<file path="src/rtl/pipe_skid_stage.sv">
// Elastic two-entry pipeline stage carrying PC + instruction with a registered in_ready.
// Optional performance counters are built when PERF_CNT_EN is defined.
module pipe_skid_stage #(
  parameter int unsigned      PC_W     = 64,
  parameter int unsigned      INST_W   = 32,
  parameter logic [INST_W-1:0] NOP_INST = 32'h00000013,
  parameter int unsigned      CNT_W    = 16
) (
  input  logic              clk,
  input  logic              reset,
  input  logic              in_valid,
  output logic              in_ready,
  input  logic [PC_W-1:0]   in_pc,
  input  logic [INST_W-1:0] in_inst,
  output logic              out_valid,
  input  logic              out_ready,
  output logic [PC_W-1:0]   out_pc,
  output logic [INST_W-1:0] out_inst,
  input  logic              flush
`ifdef PERF_CNT_EN
  ,
  output logic [CNT_W-1:0]  stall_cycles,
  output logic [CNT_W-1:0]  flush_kills
`endif
);

  if (CNT_W == 0) begin : g_cnt_w_check
    $error("CNT_W must be nonzero");
  end

  typedef enum logic [1:0] {StEmpty, StBusy, StFull} state_e;

  state_e              state_q, state_d;
  logic [PC_W-1:0]     main_pc_q, main_pc_d;
  logic [INST_W-1:0]   main_inst_q, main_inst_d;
  logic [PC_W-1:0]     skid_pc_q, skid_pc_d;
  logic [INST_W-1:0]   skid_inst_q, skid_inst_d;

  logic main_valid, skid_valid, acc_in, acc_out;

  assign main_valid = (state_q != StEmpty);
  assign skid_valid = (state_q == StFull);
  assign in_ready   = ~skid_valid;
  assign out_valid  = main_valid;
  assign out_pc     = main_pc_q;
  assign out_inst   = main_inst_q;
  assign acc_in     = in_valid & in_ready;
  assign acc_out    = main_valid & out_ready;

  // Main register is forced to NOP/0 whenever it goes empty so outputs need no masking.
  always_comb begin
    state_d     = state_q;
    main_pc_d   = main_pc_q;
    main_inst_d = main_inst_q;
    skid_pc_d   = skid_pc_q;
    skid_inst_d = skid_inst_q;
    if (flush) begin
      state_d     = StEmpty;
      main_pc_d   = '0;
      main_inst_d = NOP_INST;
    end else begin
      unique case (state_q)
        StEmpty: begin
          if (acc_in) begin
            state_d     = StBusy;
            main_pc_d   = in_pc;
            main_inst_d = in_inst;
          end
        end
        StBusy: begin
          if (acc_in && acc_out) begin
            main_pc_d   = in_pc;
            main_inst_d = in_inst;
          end else if (acc_in) begin
            state_d     = StFull;
            skid_pc_d   = in_pc;
            skid_inst_d = in_inst;
          end else if (acc_out) begin
            state_d     = StEmpty;
            main_pc_d   = '0;
            main_inst_d = NOP_INST;
          end
        end
        StFull: begin
          if (acc_out) begin
            state_d     = StBusy;
            main_pc_d   = skid_pc_q;
            main_inst_d = skid_inst_q;
          end
        end
        default: begin
          state_d     = StEmpty;
          main_pc_d   = '0;
          main_inst_d = NOP_INST;
        end
      endcase
    end
  end

  always_ff @(posedge clk or posedge reset) begin
    if (reset) begin
      state_q     <= StEmpty;
      main_pc_q   <= '0;
      main_inst_q <= NOP_INST;
      skid_pc_q   <= '0;
      skid_inst_q <= NOP_INST;
    end else begin
      state_q     <= state_d;
      main_pc_q   <= main_pc_d;
      main_inst_q <= main_inst_d;
      skid_pc_q   <= skid_pc_d;
      skid_inst_q <= skid_inst_d;
    end
  end

`ifdef PERF_CNT_EN
  logic [CNT_W-1:0] stall_q, kills_q;
  logic [1:0]       kill_n;
  logic [CNT_W:0]   kills_sum;

  // A head delivered in the flush cycle is not a kill; an entry accepted in it is.
  always_comb begin
    kill_n    = {1'b0, main_valid & ~acc_out} + {1'b0, skid_valid} + {1'b0, acc_in};
    kills_sum = {1'b0, kills_q} + (CNT_W+1)'(kill_n);
  end

  always_ff @(posedge clk or posedge reset) begin
    if (reset) begin
      stall_q <= '0;
      kills_q <= '0;
    end else begin
      if (main_valid && !out_ready && (stall_q != '1)) begin
        stall_q <= stall_q + 1'b1;
      end
      if (flush) begin
        kills_q <= kills_sum[CNT_W] ? '1 : kills_sum[CNT_W-1:0];
      end
    end
  end

  assign stall_cycles = stall_q;
  assign flush_kills  = kills_q;
`endif

endmodule
</file>
<file path="config.mk">
export PLATFORM = asap7
export DESIGN_NAME = pipe_skid_stage
export DESIGN_NICKNAME = d
export VERILOG_FILES = /design/src/rtl/pipe_skid_stage.sv
export SDC_FILE = /design/constraint.sdc
export NUM_CORES = 1
export LEC_CHECK = 0
export ABC_AREA = 1
export BUFFER_PORTS_ARGS = -buffer_cell BUFx2_ASAP7_75t_R
export CAP_MARGIN = 0
export CORE_MARGIN = 1
export CORE_UTILIZATION = 45
export CORNER = BC
export CTS_CLUSTER_DIAMETER = 5
export DETAILED_ROUTE_END_ITERATION = 8
export PLACE_DENSITY = 0.68
export SKIP_CTS_REPAIR_TIMING = 1
export SLEW_MARGIN = 15
export SYNTH_ARGS = -nofsm -noshare
export SYNTH_HDL_FRONTEND = slang
export SYNTH_SLANG_ARGS = --single-unit
</file>
<file path="constraint.sdc">
# times in ps, capacitances in fF
create_clock -name clk -period 760 [get_ports clk]
set_input_delay 114 -clock clk [delete_from_list [all_inputs] [get_ports clk]]
set_output_delay 114 -clock clk [all_outputs]
set_load 0.5 [all_outputs]
</file>
; Word-level counts from Yosys, hierarchy flattened
; Cells that the tools add are included.
; Widths: inputs -> output; s select.
[word_totals]
output_inout_bits = 98
mem_count = 0
regBits = 194
latch_bits = 0
mem_bits_rw = 0
romBits = 0
[classes]
magnitude_cmp = 0
div = 0
shift = 0
bitwise = 5
n_reduce_logical = 6
mul = 0
n_addsub = 0
eq_ne = 8
muxes = 21
[ops]
columns = cell, count
row1 = $mux 64, 6
row2 = $mux 32, 6
row3 = $pmux 64 s3, 1
row4 = $pmux 32 s3, 1
row5 = $mux 2, 6
row6 = $ne 4x4->1 const B, 3
row7 = $reduce_and 4->1, 3
row8 = $ne 3x3->1 const B, 2
row9 = $pmux 2 s3, 1
row10 = $ne 3x2->1 const B, 1
row11 = $not 1->1, 3
row12 = $and 1x1->1, 2
row13 = $eq 2x1->1 const B, 1
row14 = $eq 2x2->1 const B, 1
row15 = $logic_not 2->1, 1
row16 = $reduce_bool 2->1, 1
row17 = $logic_and 1x1->1, 1

; Longest topological paths before layout
; Gate-level depths: netlist of the first run.
[logic_depth]
depth_word = 7
ltp_mapped = 10
depth_no_buf = 7

; Worst setup path before layout of the first run
; No wires, ideal clock.
[synth_path]
kind = register to output
from = register state_q[0]
to = output in_ready
arrival_ps = 133.5
path_buffers = 1
stages_incl_launch_ff = 5
slack_ps = 512.5
cell_sequence = DFFASRHQNx1 > INVx2 > NOR2x1 > BUFx2 > INVx1
[synth_between]
elab_chain_len = 2
[synth_lines]
columns = item, line_no
row1 = start: declaration, 33  ; state_e state_q, state_d;
row2 = start signal: assignment, 102  ; state_q <= StEmpty;
row3 = start signal: assignment, 108  ; state_q <= state_d;
row4 = $eq 2x2->1, 42  ; assign skid_valid = (state_q == StFull);
row5 = $not 1->1, 43  ; assign in_ready = ~skid_valid;
row6 = end: declaration, 12  ; output logic in_ready,
; Every way passes these cells.

; Final worst setup path of the first run
; Same ends and word-level chain as after synthesis.

==> results of run 1 <==
[registers in the layout, summed over array words and instances, names as in the netlist]
signal	count
skid_inst_q	32
out_inst	32
out_pc	64
skid_pc_q	64
state_q	2
[stage by stage]
step,power (uW),instances,cell area (um^2),util
2_1_floorplan,986,1256,157,-
3_3_place_gp,1070,1533,170,0.519
3_5_place_dp,1070,1533,170,0.519
4_1_cts,1390,1564,176,0.535
5_1_grt,1430,1565,176,0.536
6_report,1380,1565,176,0.536
[path summary, 6_finish.rpt]
check,from,to,depth (start not counted)
hold / removal,skid_inst_q[20],out_inst[20],3
hold reg to reg,skid_inst_q[20],out_inst[20],3
max in group asynchronous,reset,out_inst[15],4
min in group asynchronous,reset,out_pc[22],2
setup / recovery,state_q[0],in_ready,5
setup reg to reg,state_q[1],skid_pc_q[11],7
[cell usage after synthesis (all sizes together)]
library cell and number:
AO22 3, AOI21 7, NOR2 8, AO21 1, AND2 4, OAI21 191, TIEHI 1, OR3 1
NAND3 2, NAND2 196, DFFASRHQN 194, AOI22 93, INV 299, BUF 63
[critical path, cell delays in order, from the launching register on]
cell,delay (ps)
DFFASRHQNx1,63
INVx2,20
NOR2x2,9
BUFx6f,51
INVx1,21
BUFx2,17
[area by class of cell]
cell class                 instances  area share
tap                              134      0.0222
inverter                         299      0.0747
sequential                       194       0.418
timing repair buffer             207      0.0891
tie                              194      0.0482
multi-input combinational        506       0.318
clock buffer                      26      0.0273
clock inverter                     5     0.00265
[metal layers]
layer  global-route usage  wire [um]  part of all wire
M3                  0.165       1370              0.47
M2                  0.210       1110              0.38
M6                      0          0                 0
M4                 0.0304        282             0.097
M7                      0          0                 0
M5                 0.0342        152             0.052
[power by group through the flow]
stage          Clock [uW]  Sequential, uW  Combinational (uW)
2_1_floorplan           0             550                 436
3_3_place_gp            0             549                 517
3_5_place_dp            0             550                 522
4_1_cts               323             542                 525
5_1_grt               334             545                 554
6_report              318             540                 523
[kinds of logic (layout without fill, tap and decap cells)]
group                  after synthesis  after routing  synth area share
DFF                                194            194             0.495
and+or+nand+nor                    211            211             0.126
buffers and inverters              362            537             0.129
AOI/OAI and AO/OA                  295            295             0.250
other                                1            194          0.000294
==> flow_metrics.tcl, run 1 <==
set metrics [dict create \
    final.min_clock_period_ps 378 \
    cp_max_fo 97 \
    pre_cts_slack_ps 362 \
    cts_buffer_depth 2 \
    syn_to_final_growth_pct 18.4 \
    n_fill_cell 1759 \
    p_switching_uw 514 \
    grt_max_degree 129 \
    cp.required_ps 646 \
    power_leakage_uw 0.0740 \
    avgSynthCellArea_um2 0.140 \
    skew_ps 4.67 \
    fin_tns_setup_ps 0 \
    detailed_place_hpwl_mm 1.88 \
    crit_type "flop to output pin" \
    ff2ff_setup_slack_ps 387 \
    insertion_delay_ps 65 \
    fmax_mhz 2650 \
    holdWs_ps 46.2 \
    synth_top_area_frac 0.495 \
    fin_nets 1520 \
    wire_per_inst_um 1.86 \
    cts_buffers 17 \
    drcViolationCount 0 \
    fin_crit_sh 0.497 \
    p_comb_frac 0.379 \
    placementRows 67 \
    ys_seq_elements 194 \
    yosys_warnings 1 \
    final_common_cell "INVx1" \
    seq_area_um2 73.5 \
    grt_pass1_vias 9300 \
    grt_pass1_wl_mm 4.69 \
    ys_seq_area_frac 0.495 \
    tritoncts "built" \
    p_int_uw 867 \
    synth_cell_type_count 20 \
    worst_slack_ps 382 \
    setup_viol 0 \
    rsz0062_at_grt "false" \
    seqPwrFrac 0.391 \
    core-area_um2 328 \
    syn_inst 1063 \
    yosysTopAreaCell "DFFASRHQNx1" \
    vias 9986 \
    initial_core_util 0.453 \
    worstMarginPinSlew_ps 233 \
    route.antenna.remaining_nets 0 \
    routed_wl_mm 2.91 \
    dieArea_um2 407 \
    hold_violations 0 \
    ir_drop_mv 2.10 \
    h-tree-depth 4 \
    critPathCaptureType "output pin" \
    multi_input_area_um2 56.0 \
    num_antenna_cells 0 \
    pwr_density_cell_mw_per_mm2 7850 \
    track_usage 0.0886 \
    max_slew_margin 0.271 \
    drive_gt1_frac 0.175 \
    arrival_ps 264 \
    yosys-top-cells-area "DFFASRHQNx1, OAI21x1, NAND2x1" \
    ios 199 \
    dieWidth_um 20.2 \
    swShare 0.372 \
    hold_path.class "flop to flop" \
    io_buffers 198 \
    p_clk_frac 0.230 \
    clk_pin_slew_ps 16 \
    mostFrequentLayoutCells "INVx1, BUFx2, NAND2x1, DFFASRHQNx1, TIEHIx1" \
    cp-start-kind "flop" \
    root_buffer "BUFx4" \
    gp_congestion 0.539 \
    vias_per_cell 6.38 \
    synth_area_um2 149 \
    drtPass1Iterations 4 \
    drt_iter0_drc 268 \
    die_h_um 20.2 \
    drv_cap 0 \
    slew_violations 0 \
    grt_overflow 0 \
    status "completed" \
    cts.sinks 194 \
]
No activity file was read; power rests on OpenSTA's default activity.
==> inputs of run 2 (changes only) <==
- clock period: 760 -> 368 ps (I/O delays scaled with it)
==> run 2 against run 1 <==
Sequential share of layout area is 0.50 points lower. Routed wire length is 1.5% higher. Worst hold slack worse by 45 ps. Cell count is 1.6% higher. Sequential power is 110% higher. Critical path depth is 2 lower. Clock power is 100% higher. Core utilization is 0.65 points higher. Combinational power is 110% higher. Total power is 110% higher. Non-clock buffer count is 25 higher. Critical endpoint unchanged.
==> flow_metrics.tcl, run 2 (synthesized netlist as in run 1, its figures left out) <==
set metrics [dict create \
    status "completed" \
    slowest_stage "DFFASRHQNx1" \
    grt_pass1_vias 9545 \
    drv_cap 0 \
    arrival_ps 244 \
    drtPass1Iterations 5 \
    path_delay_family "flip-flops" \
    critPathMaxStageDelay_ps 73 \
    cts_buffer_depth 2 \
    setup_viol 0 \
    power_leakage_uw 0.0764 \
    clk_pin_slew_ps 14 \
    hold_violations 0 \
    worstMarginPinSlew_ps 186 \
    route.antenna.remaining_nets 0 \
    detailed_place_hpwl_mm 2.06 \
    worst-path-buf-inv 2 \
    skew_ps 3.53 \
    critPathCaptureType "output pin" \
    cp_max_fo 26 \
    drive_gt1_frac 0.189 \
    placementRows 67 \
    hold_path.class "input port to async pin" \
    cts_buffers 17 \
    dieWidth_um 20.2 \
    grt_max_degree 99 \
    drt_iter0_drc 155 \
    rsz0062_at_grt "false" \
    wire_per_inst_um 1.86 \
    pwr_density_cell_mw_per_mm2 15900 \
    max_slew_margin 0.419 \
    mostFrequentLayoutCells "INVx1, BUFx2, NAND2x1, DFFASRHQNx1, TIEHIx1" \
    die_h_um 20.2 \
    dieArea_um2 407 \
    syn_to_final_growth_pct 19.9 \
    ios 199 \
    h-tree-depth 4 \
    ir_drop_mv 4.38 \
    fin_util 0.543 \
    final.min_clock_period_ps 299 \
    fin_crit_sh 0.813 \
    vias 10000 \
    fin_tns_setup_ps 0 \
    tritoncts "built" \
    insertion_delay_ps 63 \
    fin_nets 1545 \
    gp_congestion 0.549 \
    num_antenna_cells 0 \
    root_buffer "BUFx4" \
    track_usage 0.0905 \
    cp_cell_sequence "NOR2x2 -> INVx1 -> BUFx2" \
    initial_core_util 0.453 \
    final_common_cell "INVx1" \
    vias_per_cell 6.31 \
    grt_overflow 0 \
    slew_violations 0 \
    io_buffers 198 \
    cts.sinks 194 \
    core-area_um2 328 \
    grt_pass1_wl_mm 4.77 \
    crit_type "flop to output pin" \
    fmax_mhz 3340 \
    drcViolationCount 0 \
    routed_wl_mm 2.95 \
    cp.required_ps 313 \
    cp-start-kind "flop" \
    n_fill_cell 1739 \
]
## run 2: path summary, 6_finish.rpt
kind | startpoint | endpoint | slack [ps] | cells past startpoint
max reg2reg | state_q[1] | skid_inst_q[11] | 88 | 7
min in group clk | in_pc[4] | skid_pc_q[4] | 2 | 3
max | state_q[1] | in_ready | 69 | 3
min | reset | skid_pc_q[39] | 1 | 2
max in group asynchronous | reset | out_inst[25] | 258 | 3
min reg2reg | skid_pc_q[31] | out_pc[31] | 47 | 3
## run 2: cell type report
type	count	area (um^2)	area share
timing repair buffer	232	18.1	0.101
tap	134	3.91	0.0219
inverter	299	13.2	0.0739
clock buffer	22	4.20	0.0236
tie	194	8.49	0.0476
clock inverter	9	0.846	0.00475
multi-input combinational	506	56.0	0.314
sequential	194	73.5	0.413
## run 2: stage by stage
| stage | hold WS, ps | setup WS (ps) | cell area, um^2 | total power [uW] | std cells |
|---|---|---|---|---|---|
| detailed placement | 48.7 | 94.1 | 173 | 2220 | 1551 |
| global placement | 48.5 | 96.4 | 173 | 2200 | 1551 |
| CTS | 0.475 | 65.9 | 178 | 2850 | 1582 |
| finish | 1.28 | 69.0 | 178 | 2830 | 1590 |
| floorplan | 46.8 | 55.5 | 157 | 2030 | 1256 |
| global route | 0.0890 | 57.6 | 178 | 2940 | 1590 |
## run 2: metal layers
layer	wire [um]	global-route usage
M2	1120	0.211
M3	1450	0.180
M4	279	0.0290
M5	106	0.0237
M6	0	0
M7	0	0
## run 2: where the power goes
| group | internal [uW] | switching (uW) |
|---|---|---|
| Combinational | 382 | 700 |
| Clock | 331 | 304 |
| Sequential | 1040 | 78.8 |
| Total | 1750 | 1080 |
==> inputs of run 3 (changes only) <==
- clock period: 368 -> 280 ps (I/O delays scaled with it)
==> run 3 against run 2 <==
Clock-buffer cell count decreased by 3. Routed wire length increased by 2.4%. Clock skew increased by 2.6 ps. Register-to-register slack got worse by 56 ps. Die area unchanged. Critical path depth increased by 2. Setup slack got worse by 52 ps. Design area increased by 5.8%. Cell count increased by 7.9%. Clock power increased by 34%. Critical path type unchanged.
==> flow_metrics.tcl, run 3 (synthesized netlist as in run 1, its figures left out) <==
set metrics [dict create \
    status "completed" \
    gp_congestion 0.548 \
    grt_use_m2 0.211 \
    dpl_cell_area_um2 173 \
    hold_path.class "input port to flop" \
    insertion_delay_ps 66 \
    detailed_place_hpwl_mm 2.03 \
    fin_tns_setup_ps 0 \
    setup_viol 0 \
    final_common_cell "BUFx2" \
    cp_max_fo 13 \
    route.antenna.remaining_nets 0 \
    grt_pass1_vias 9483 \
    fin_nets 1669 \
    cts_buffer_depth 2 \
    dieArea_um2 407 \
    rsz0062_at_grt "false" \
    cts.sinks 194 \
    power_leakage_uw 0.0821 \
    slew_violations 0 \
    drt_iter0_drc 224 \
    grt_overflow 0 \
    routed_wl_mm 3.03 \
    io_buffers 198 \
    syn_to_final_growth_pct 26.8 \
    worstMarginPinSlew_ps 141 \
    pwr_density_cell_mw_per_mm2 20000 \
    drcViolationCount 0 \
    fin_crit_sh 0.938 \
    instances_no_fill 1715 \
    tritoncts "built" \
    slowest_stage "DFFASRHQNx1" \
    dieWidth_um 20.2 \
    placementRows 67 \
    cp.required_ps 238 \
    hold_violations 0 \
    critPathMaxStageDelay_ps 63 \
    grt-busiest-layer "M2" \
    path_delay_family "buffers and inverters" \
    dp_cells 1549 \
    num_antenna_cells 0 \
    mostFrequentLayoutCells "BUFx2, INVx1, NAND2x1, DFFASRHQNx1, TIEHIx1" \
    final.min_clock_period_ps 263 \
    die_h_um 20.2 \
    h-tree-depth 4 \
    drv_cap 0 \
    arrival_ps 221 \
    fmax_mhz 3810 \
    drtPass1Iterations 3 \
    vias_per_cell 6.17 \
    cts_buffers 17 \
    max_slew_margin 0.560 \
    vias 10600 \
    cp-start-kind "flop" \
    root_buffer "BUFx4" \
    grt_use_m4 0.0264 \
    final_cell_area_um2 188 \
    clk_pin_slew_ps 17 \
    cp_cell_sequence "INVx2 -> NOR2x2 -> BUFx3 -> INVx1 -> BUFx2" \
    ios 199 \
    worst-path-buf-inv 4 \
    ir_drop_mv 5.56 \
    drive_gt1_frac 0.253 \
    crit_type "flop to output pin" \
    wire_per_inst_um 1.76 \
    initial_core_util 0.453 \
    critPathCaptureType "output pin" \
    fin_util 0.574 \
    track_usage 0.0897 \
    grtUsagem3 0.176 \
    grt_pass1_wl_mm 4.73 \
    core-area_um2 328 \
    skew_ps 6.09 \
    grt_max_degree 62 \
]
## run 3: area by class of cell
cell class	instances	area, um^2
clock buffers	19	3.78
well taps	134	3.91
inverters	299	13.2
fillers	1767	140
flip-flops and latches	194	73.5
repair buffers	356	27.4
tie cells	194	8.49
clock inverters	13	2.22
multi-input cells	506	56.0
## run 3: per-stage QoR
step | power (uW) | setup slack (ps) | hold slack [ps]
5_1_grt | 3910 | 7.96 | -0.440
4_1_cts | 3750 | 13.9 | -13.8
3_3_place_gp | 2890 | 55.1 | 48.6
2_1_floorplan | 2670 | 64.6 | 42.7
3_5_place_dp | 2900 | 53.1 | 49.1
6_report | 3770 | 17.4 | 1.22
## run 3: power by group
| part | switching, uW | total (uW) | internal, uW |
|---|---|---|---|
| combinational | 932 | 1460 | 528 |
| clock | 433 | 848 | 415 |
| sequential | 103 | 1470 | 1360 |
| total | 1470 | 3770 | 2310 |
## run 3: tightest hold or removal path, stage by stage
cell	delay [ps]
BUFx2	10
BUFx2	13
AOI22x1	7
OAI21x1	6
## run 3: path summary, 6_finish.rpt
check,end,slack (ps),cells past startpoint,from
worst max-delay path,in_ready,17,5,state_q[0]
worst min-delay path,out_pc[58],1,4,in_pc[58]
worst max register to register,skid_inst_q[8],32,6,state_q[0]
worst min register to register,out_pc[40],47,3,skid_pc_q[40]
max in group asynchronous,skid_pc_q[1],183,4,reset
min in group asynchronous,out_pc[39],4,3,reset
## run 3: metal layers
metal,share of wire,vias to the layer above,wire (um)
M1,-,4047,-
M7,0,-,0
M6,0,0,0
M2,0.38,5838,1150
M4,0.090,133,271
M3,0.49,568,1490
M5,0.038,0,116
